File: src/rtl/prog_loader.sv
// Byte-stream program loader: header N, then N big-endian 16-bit words into instruction memory, then start/run/done handshake.
// Optional trailer checksum (running XOR of payload bytes) enabled by defining PROG_LOADER_CHKSUM_EN.
module prog_loader #(
  parameter int unsigned ADDR_WIDTH = 8,
  parameter int unsigned DATA_WIDTH = 16
) (
  input  logic                  clk,
  input  logic                  rst,
  input  logic                  byte_valid,
  input  logic [7:0]            byte_data,
  output logic                  byte_ready,
  output logic [ADDR_WIDTH-1:0] im_w_addr,
  output logic [DATA_WIDTH-1:0] im_w_data,
  output logic                  im_wr,
  output logic                  start,
  input  logic                  stop,
  output logic                  busy,
  output logic                  done,
  output logic                  err
);

  typedef enum logic [2:0] {
    S_IDLE,
    S_HI,
    S_LO,
    S_CHK,
    S_STRT,
    S_RUN,
    S_DONE
  } state_t;

  state_t                state_q, state_d;
  logic [7:0]            n_q, n_d;
  logic [7:0]            wcnt_q, wcnt_d;
  logic [7:0]            wcnt_inc;
  logic [ADDR_WIDTH-1:0] idx_q, idx_d;
  logic [7:0]            hi_q, hi_d;
  logic [ADDR_WIDTH-1:0] addr_q, addr_d;
  logic [DATA_WIDTH-1:0] data_q, data_d;
  logic                  wr_q, wr_d;
  logic                  start_q, start_d;
`ifdef PROG_LOADER_CHKSUM_EN
  logic                  err_q, err_d;
  logic [7:0]            sum_q, sum_d;
`endif

  assign wcnt_inc = wcnt_q + 8'd1;

  always_ff @(posedge clk or negedge rst) begin
    if (!rst) begin
      state_q <= S_IDLE;
      n_q     <= '0;
      wcnt_q  <= '0;
      idx_q   <= '0;
      hi_q    <= '0;
      addr_q  <= '0;
      data_q  <= '0;
      wr_q    <= 1'b0;
      start_q <= 1'b0;
`ifdef PROG_LOADER_CHKSUM_EN
      err_q   <= 1'b0;
      sum_q   <= '0;
`endif
    end else begin
      state_q <= state_d;
      n_q     <= n_d;
      wcnt_q  <= wcnt_d;
      idx_q   <= idx_d;
      hi_q    <= hi_d;
      addr_q  <= addr_d;
      data_q  <= data_d;
      wr_q    <= wr_d;
      start_q <= start_d;
`ifdef PROG_LOADER_CHKSUM_EN
      err_q   <= err_d;
      sum_q   <= sum_d;
`endif
    end
  end

  always_comb begin
    state_d    = state_q;
    n_d        = n_q;
    wcnt_d     = wcnt_q;
    idx_d      = idx_q;
    hi_d       = hi_q;
    addr_d     = addr_q;
    data_d     = data_q;
    wr_d       = 1'b0;
    // start is registered, so it appears in the first RUN cycle, two cycles after the header/trailer byte
    start_d    = (state_q == S_STRT);
    byte_ready = 1'b0;
`ifdef PROG_LOADER_CHKSUM_EN
    err_d      = err_q;
    sum_d      = sum_q;
`endif
    case (state_q)
      S_IDLE, S_DONE: begin
        byte_ready = 1'b1;
        if (byte_valid) begin
          n_d    = byte_data;
          wcnt_d = '0;
          idx_d  = '0;
          addr_d = '0;
`ifdef PROG_LOADER_CHKSUM_EN
          err_d  = 1'b0;
          sum_d  = '0;
`endif
          state_d = (byte_data != 8'd0) ? S_HI : S_STRT;
        end
      end
      S_HI: begin
        byte_ready = 1'b1;
        if (byte_valid) begin
          hi_d    = byte_data;
`ifdef PROG_LOADER_CHKSUM_EN
          sum_d   = sum_q ^ byte_data;
`endif
          state_d = S_LO;
        end
      end
      S_LO: begin
        byte_ready = 1'b1;
        if (byte_valid) begin
          wr_d   = 1'b1;
          data_d = DATA_WIDTH'({hi_q, byte_data});
          addr_d = idx_q;
          idx_d  = idx_q + 1'b1;
          wcnt_d = wcnt_inc;
`ifdef PROG_LOADER_CHKSUM_EN
          sum_d  = sum_q ^ byte_data;
          state_d = (wcnt_inc == n_q) ? S_CHK : S_HI;
`else
          state_d = (wcnt_inc == n_q) ? S_STRT : S_HI;
`endif
        end
      end
      S_CHK: begin
`ifdef PROG_LOADER_CHKSUM_EN
        byte_ready = 1'b1;
        if (byte_valid) begin
          if (byte_data == sum_q) begin
            state_d = S_STRT;
          end else begin
            err_d   = 1'b1;
            state_d = S_IDLE;
          end
        end
`else
        state_d = S_IDLE;
`endif
      end
      S_STRT: begin
        state_d = S_RUN;
      end
      S_RUN: begin
        if (stop) begin
          state_d = S_DONE;
        end
      end
      default: begin
        state_d = S_IDLE;
      end
    endcase
  end

  assign im_w_addr = addr_q;
  assign im_w_data = data_q;
  assign im_wr     = wr_q;
  assign start     = start_q;
  assign busy      = (state_q != S_IDLE) && (state_q != S_DONE);
  assign done      = (state_q == S_DONE);
`ifdef PROG_LOADER_CHKSUM_EN
  assign err       = err_q;
`else
  assign err       = 1'b0;
`endif

  a_start_in_run: assert property (@(posedge clk) disable iff (!rst) start |-> (state_q == S_RUN));
  a_wr_one_cycle: assert property (@(posedge clk) disable iff (!rst) im_wr |=> !im_wr);

endmodule

File: config.mk
export PLATFORM = ihp-sg13g2
export DESIGN_NAME = prog_loader
export DESIGN_NICKNAME = d
export VERILOG_FILES = /design/src/rtl/prog_loader.sv
export SDC_FILE = /design/constraint.sdc
export NUM_CORES = 1
export LEC_CHECK = 0
export ABC_CLOCK_PERIOD_IN_PS = 1940
export BUFFER_PORTS_ARGS = -buffer_cell sg13g2_buf_2
export CAP_MARGIN = 10
export CORE_MARGIN = 20
export CORE_UTILIZATION = 46
export DETAILED_ROUTE_END_ITERATION = 16
export PLACE_DENSITY_LB_ADDON = 0.1
export SKIP_CTS_REPAIR_TIMING = 1
export SLEW_MARGIN = 10
export SYNTH_ARGS = -nofsm -noshare
export SYNTH_HDL_FRONTEND = slang
export SYNTH_SLANG_ARGS = --single-unit
File: constraint.sdc
create_clock -name clk -period 1.94 [get_ports clk]
set_clock_uncertainty 0.05 [all_clocks]
set_input_delay 0.194 -clock clk [delete_from_list [all_inputs] [get_ports clk]]
set_output_delay 0.194 -clock clk [all_outputs]
set_load 0.01 [all_outputs]
[Word-level counts from Yosys, hierarchy flattened]
Cells that the tools add are included.
Storage, ports and cells
  register bits after elaboration: 61
  bits of input ports: 12
  output and inout port bits: 30
  word-level logic and storage cells: 51
Operators by class
  add/sub/neg operators: 2
  equality and inequality tests: 11
  multiplexer cells: 17
  reduce and logical (&&, ||, !) cells: 12
Operator list (number)
  one-hot mux 8 bit (2 select lines): 3
  two-way mux 8 bit: 4
  two-way mux 3 bit: 6
  adder 8 x 1 -> 8 bit, second input constant: 2
  one-hot mux 3 bit (5 select lines): 1
  == test 3 bit, second input constant: 3
  == test 8 bit: 1
  != test 2 bit, second input constant: 4
  nonzero test 8 bit: 1
  AND reduction 2 bit: 3
  AND reduction 4 bit: 1
  OR reduction 4 bit: 1
  == test 3 x 1 -> 1 bit, second input constant: 1
  == test 3 x 2 -> 1 bit, second input constant: 1
  logical NOT 3 bit: 1
  two-way mux 1 bit: 3
  != test 3 bit, second input constant: 1
  AND reduction 3 bit: 1
  nonzero test 3 bit: 1
  nonzero test 2 bit: 1
  OR reduction 2 bit: 1
  logical AND 1 bit: 1

[Logic depth before layout (Yosys ltp)]
  depth after elaboration: 5
  depth in mapped cells: 8
  gate-level depth less buffers: 6

[Least setup slack after synthesis]
OpenSTA, ideal clock, no wires.
  path type: register -> register
  from: register wcnt_q[0]
  to: register state_q[2]
  arrival time: 1.039 ns
  data required time: 1.773 ns
  setup slack: 0.734 ns
  cell stages (with the launch flop): 8
  period minus slack after synthesis: 1.206 ns
  cell sequence: dfrbpq_1 buf_8 and4_1 buf_2 and3_2 mux2_1 nor4_2 a21o_1
On the way
  longest elaborated chain between the ends: 5
RTL lines
  start, declared: line 34  | logic [7:0] wcnt_q, wcnt_d;
  start signal, assigned: line 67  | wcnt_q <= wcnt_d;
  adder 8 x 1 -> 8 bit: line 47  | assign wcnt_inc = wcnt_q + 8'd1;
  == test 8 bit: line 134  | state_d = (wcnt_inc == n_q) ? S_STRT : S_HI;
  two-way mux 3 bit: line 134
  two-way mux 3 bit: line 124  | if (byte_valid) begin
  one-hot mux 3 bit (5 select lines): line 97  | case (state_q)
  end signal, assigned: line 65  | state_q <= state_d;
  end, declared: line 32  | state_t state_q, state_d;
No other way between the ends. The select of a mux whose other input is x is not followed.
A chain may end at the register's enable or synchronous reset.

[Worst setup path in the final report]
  from: input port byte_valid
  to: register data_q[15] (netlist: im_w_data[15])
On the way
  longest elaborated chain between the ends: 1
RTL lines
  start, declared: line 9  | input logic byte_valid,
  AND reduction 2 bit (no line)
  end signal, assigned: line 71  | data_q <= data_d;
  end, declared: line 39  | logic [DATA_WIDTH-1:0] data_q, data_d;
No other way between the ends.

==> impl_metrics.env <==
export IMPL_crit_type="in -> reg"
export IMPL_ant_nets=0
export IMPL_maxSlewViolCount=0
export IMPL_crit_chain="dlygate4sd3_1 -> buf_2 -> nor2b_2 -> nand3b_1 -> buf_1 -> buf_1 -> buf_1 -> mux2_1"
export IMPL_grt_ovfl_total=0
export IMPL_drive_above_1_share=0.194
export IMPL_clockRootBuffer="buf_4"
export IMPL_cp_top_family="buffers and inverters"
export IMPL_tightestPinTransition_ps=385
export IMPL_drt_wl_total_mm=8.63
export IMPL_yosys_top_cells_count="dfrbpq_1 (61), mux2_1 (31), o21ai_1 (21), nor2_1 (18), nand2_1 (15)"
export IMPL_antenna_found_initial=0
export IMPL_min_period_ps=1510
export IMPL_antennaDiodeCount=0
export IMPL_grt_pass1_wl_mm=13.9
export IMPL_path_common_cell="buf_1"
export IMPL_grt_max_degree=17
export IMPL_synth_seq_area_share=0.581
export IMPL_ys_ff_latch=61
export IMPL_wl_metal2_mm=4.56
export IMPL_dieArea_um2=21300
export IMPL_maxSlewHeadroom=0.846
export IMPL_die_height_um=146
export IMPL_nNetsFinal=341
export IMPL_rrSetupSlack_ps=550
export IMPL_powerDensity_nw_per_um2=728
export IMPL_cp_required_ps=2100
export IMPL_tapCellCount=0
export IMPL_clk_latency_ps=330
export IMPL_h_tree_depth=4
export IMPL_area_growth_pct=16.1
export IMPL_cts_buffers_inserted=17
export IMPL_violations="max-fanout violations"
export IMPL_path_clk_slew_ps=30
export IMPL_crit_buf_inv=5
export IMPL_dp_hpwl_mm=6.42
export IMPL_synth_fp_nets=266
export IMPL_ys_top_cells_by_area="dfrbpq_1 (58%), mux2_1 (11%), o21ai_1 (3.7%), nor2_1 (2.5%), xnor2_1 (2.3%)"
export IMPL_io_pins=42
export IMPL_netlist_area_um2=5150
export IMPL_rsz0062_at_grt="no"
export IMPL_p_leak_nw=333
export IMPL_maxCapViolations=0
export IMPL_yosysUniqueCellTypes=33
export IMPL_worst_setup_path_start_kind="input pin"
export IMPL_vias=1991
export IMPL_initial_core_util=0.478
export IMPL_yosysTopAreaCellShare=0.581
export IMPL_cp_arrival_ps=1680
export IMPL_cts_sinks=61
export IMPL_place_gp_congestion=0.479
export IMPL_worst_hold_path_type="in -> reg"
export IMPL_min_delay_start="byte_data[3]"
export IMPL_grtUsageTotal=0.0595
export IMPL_hold_depth=3
export IMPL_metal3WireLength_mm=4.00
export IMPL_synth_top_cell_by_area="dfrbpq_1"
export IMPL_port_buffers=40
export IMPL_worst_ir_drop_vdd_mv=5.26
export IMPL_whs_endpoint="n_q[3]"
export IMPL_fin_crit_sh=0.779
export IMPL_core_area_um2=10800
export IMPL_drtPass1Iterations=4
export IMPL_yosysMostFrequentCell="dfrbpq_1"
export IMPL_metal4_length_um=69
export IMPL_rr_endpoint="im_w_data[15]"
export IMPL_r2r_start="state_q[2]"
export IMPL_std_cell_rows=27
export IMPL_vias_per_cell=6.03
export IMPL_fmax_mhz=661
export IMPL_endpoint_kind="flop"
export IMPL_cts_tree="done"
export IMPL_rr_worst_depth=6
export IMPL_hold_slack_ps=10.8
export IMPL_drv_fanout=1
export IMPL_fin_setup_tns_ps=0
export IMPL_netlist_instances=254
export IMPL_grt_pass1_vias=2200
export IMPL_setup_viol=0
export IMPL_status="complete, but fails checks"
export IMPL_drc=0
export IMPL_post_drt_wl_per_cell_um=26.2
export IMPL_die_w_um=146
export IMPL_critPathSlowestCell="dlygate4sd3_1"
export IMPL_crit_path_max_fanout=8
export IMPL_hold_viol=0
export IMPL_nFillCells=598
export IMPL_synthFlopType="dfrbpq_1"
export IMPL_drt_iter0_drc=75
export IMPL_cts_buffer_depth=2
export IMPL_cpPeakStageDelay_ps=340
export IMPL_avgSynthCellArea_um2=20.3
export IMPL_yosysWarnings=1
## placed cells by master, fill, tap and decap left out, drive strengths merged, types with 3 or more instances in the layout
master | netlist | final
a22oi | 9 | 9
mux2 | 31 | 31
a21o | 4 | 4
dfrbpq | 61 | 61
nor4 | 7 | 7
xnor2 | 8 | 8
nor2b | 5 | 5
o21ai | 21 | 21
nand3 | 6 | 6
nand2b | 6 | 6
xor2 | 6 | 6
nand2 | 15 | 15
inv | 15 | 18
and2 | 6 | 6
nor2 | 19 | 19
a221oi | 3 | 3
a21oi | 7 | 7
buf | 14 | 85
## sequential cells by signal, summed over array words and instances (netlist names)
name and count:
im_w_data 16, hi_q 8, idx_q 8, im_w_addr 8
n_q 8, wcnt_q 8, state_q 3, im_wr 1
start 1
## power breakdown
group          total, mW  switching, mW  internal [mW]
sequential          2.42          0.162           2.26
clock              0.981          0.356          0.625
combinational      0.947          0.449          0.498
total               4.35          0.967           3.38
## cell families (layout without fill, tap and decap cells)
| family | Yosys count | after routing | share of synthesized area |
|---|---|---|---|
| XOR/XNOR | 14 | 14 | 0.0395 |
| AO/OA/AOI/OAI | 44 | 44 | 0.0867 |
| AND/OR/NAND/NOR | 74 | 74 | 0.130 |
| buffers and inverters | 29 | 105 | 0.0525 |
| flip-flops | 61 | 61 | 0.581 |
| other | 1 | 1 | 0.00141 |
| multiplexers | 31 | 31 | 0.109 |
## worst max-delay path by stage
| stage | slack (ps) | startpoint | to | depth (start not counted) |
|---|---|---|---|---|
| 4_1_cts | 550 | state_q[2] | im_w_data[13] | 6 |
| 3_5_place_dp | 450 | byte_valid | im_w_data[7] | 7 |
| 3_3_place_gp | 490 | byte_valid | im_w_data[7] | 7 |
| 5_1_grt | 340 | byte_valid | im_w_data[13] | 8 |
| 6_report | 430 | byte_valid | im_w_data[15] | 8 |
| 2_1_floorplan | 730 | wcnt_q[0] | state_q[2] | 7 |
## routing by layer
layer	vias to the layer above	share of wire	global-route usage
Metal5	-	0.0014	0
Metal4	2	0.0080	0
Metal3	23	0.46	0.103
Metal2	886	0.53	0.139
Metal1	1080	-	-
## per-stage QoR
step | std cells | setup slack (ps) | power, mW | utilization | cell area, um^2
floorplan | 254 | 734 | 3.10 | - | 5150
global placement | 308 | 486 | 3.39 | 0.513 | 5530
detailed placement | 308 | 446 | 3.41 | 0.513 | 5530
CTS | 328 | 551 | 4.39 | 0.551 | 5940
global route | 330 | 340 | 4.57 | 0.554 | 5970
finish | 330 | 428 | 4.35 | 0.554 | 5970
## worst reg2reg max path, delay by kind of cell (launching register included)
family | cells | stage delay, ps
buffers and inverters | 3 | 620
flip-flops | 1 | 240
multiplexers | 1 | 210
AND/OR/NAND/NOR | 2 | 140
## cell type report
cell class                      count  area, um^2  share of cell area
Tie cell                            1        7.26             0.00121
Inverter                           15        87.1              0.0146
Timing Repair Buffer               70         602               0.101
Clock buffer                       17         392              0.0656
Multi-Input combinational cell    163        1880               0.315
Clock inverter                      3        16.3             0.00273
Sequential cell                    61        2990               0.500
Note: power is estimated with default switching activity, not from simulation.
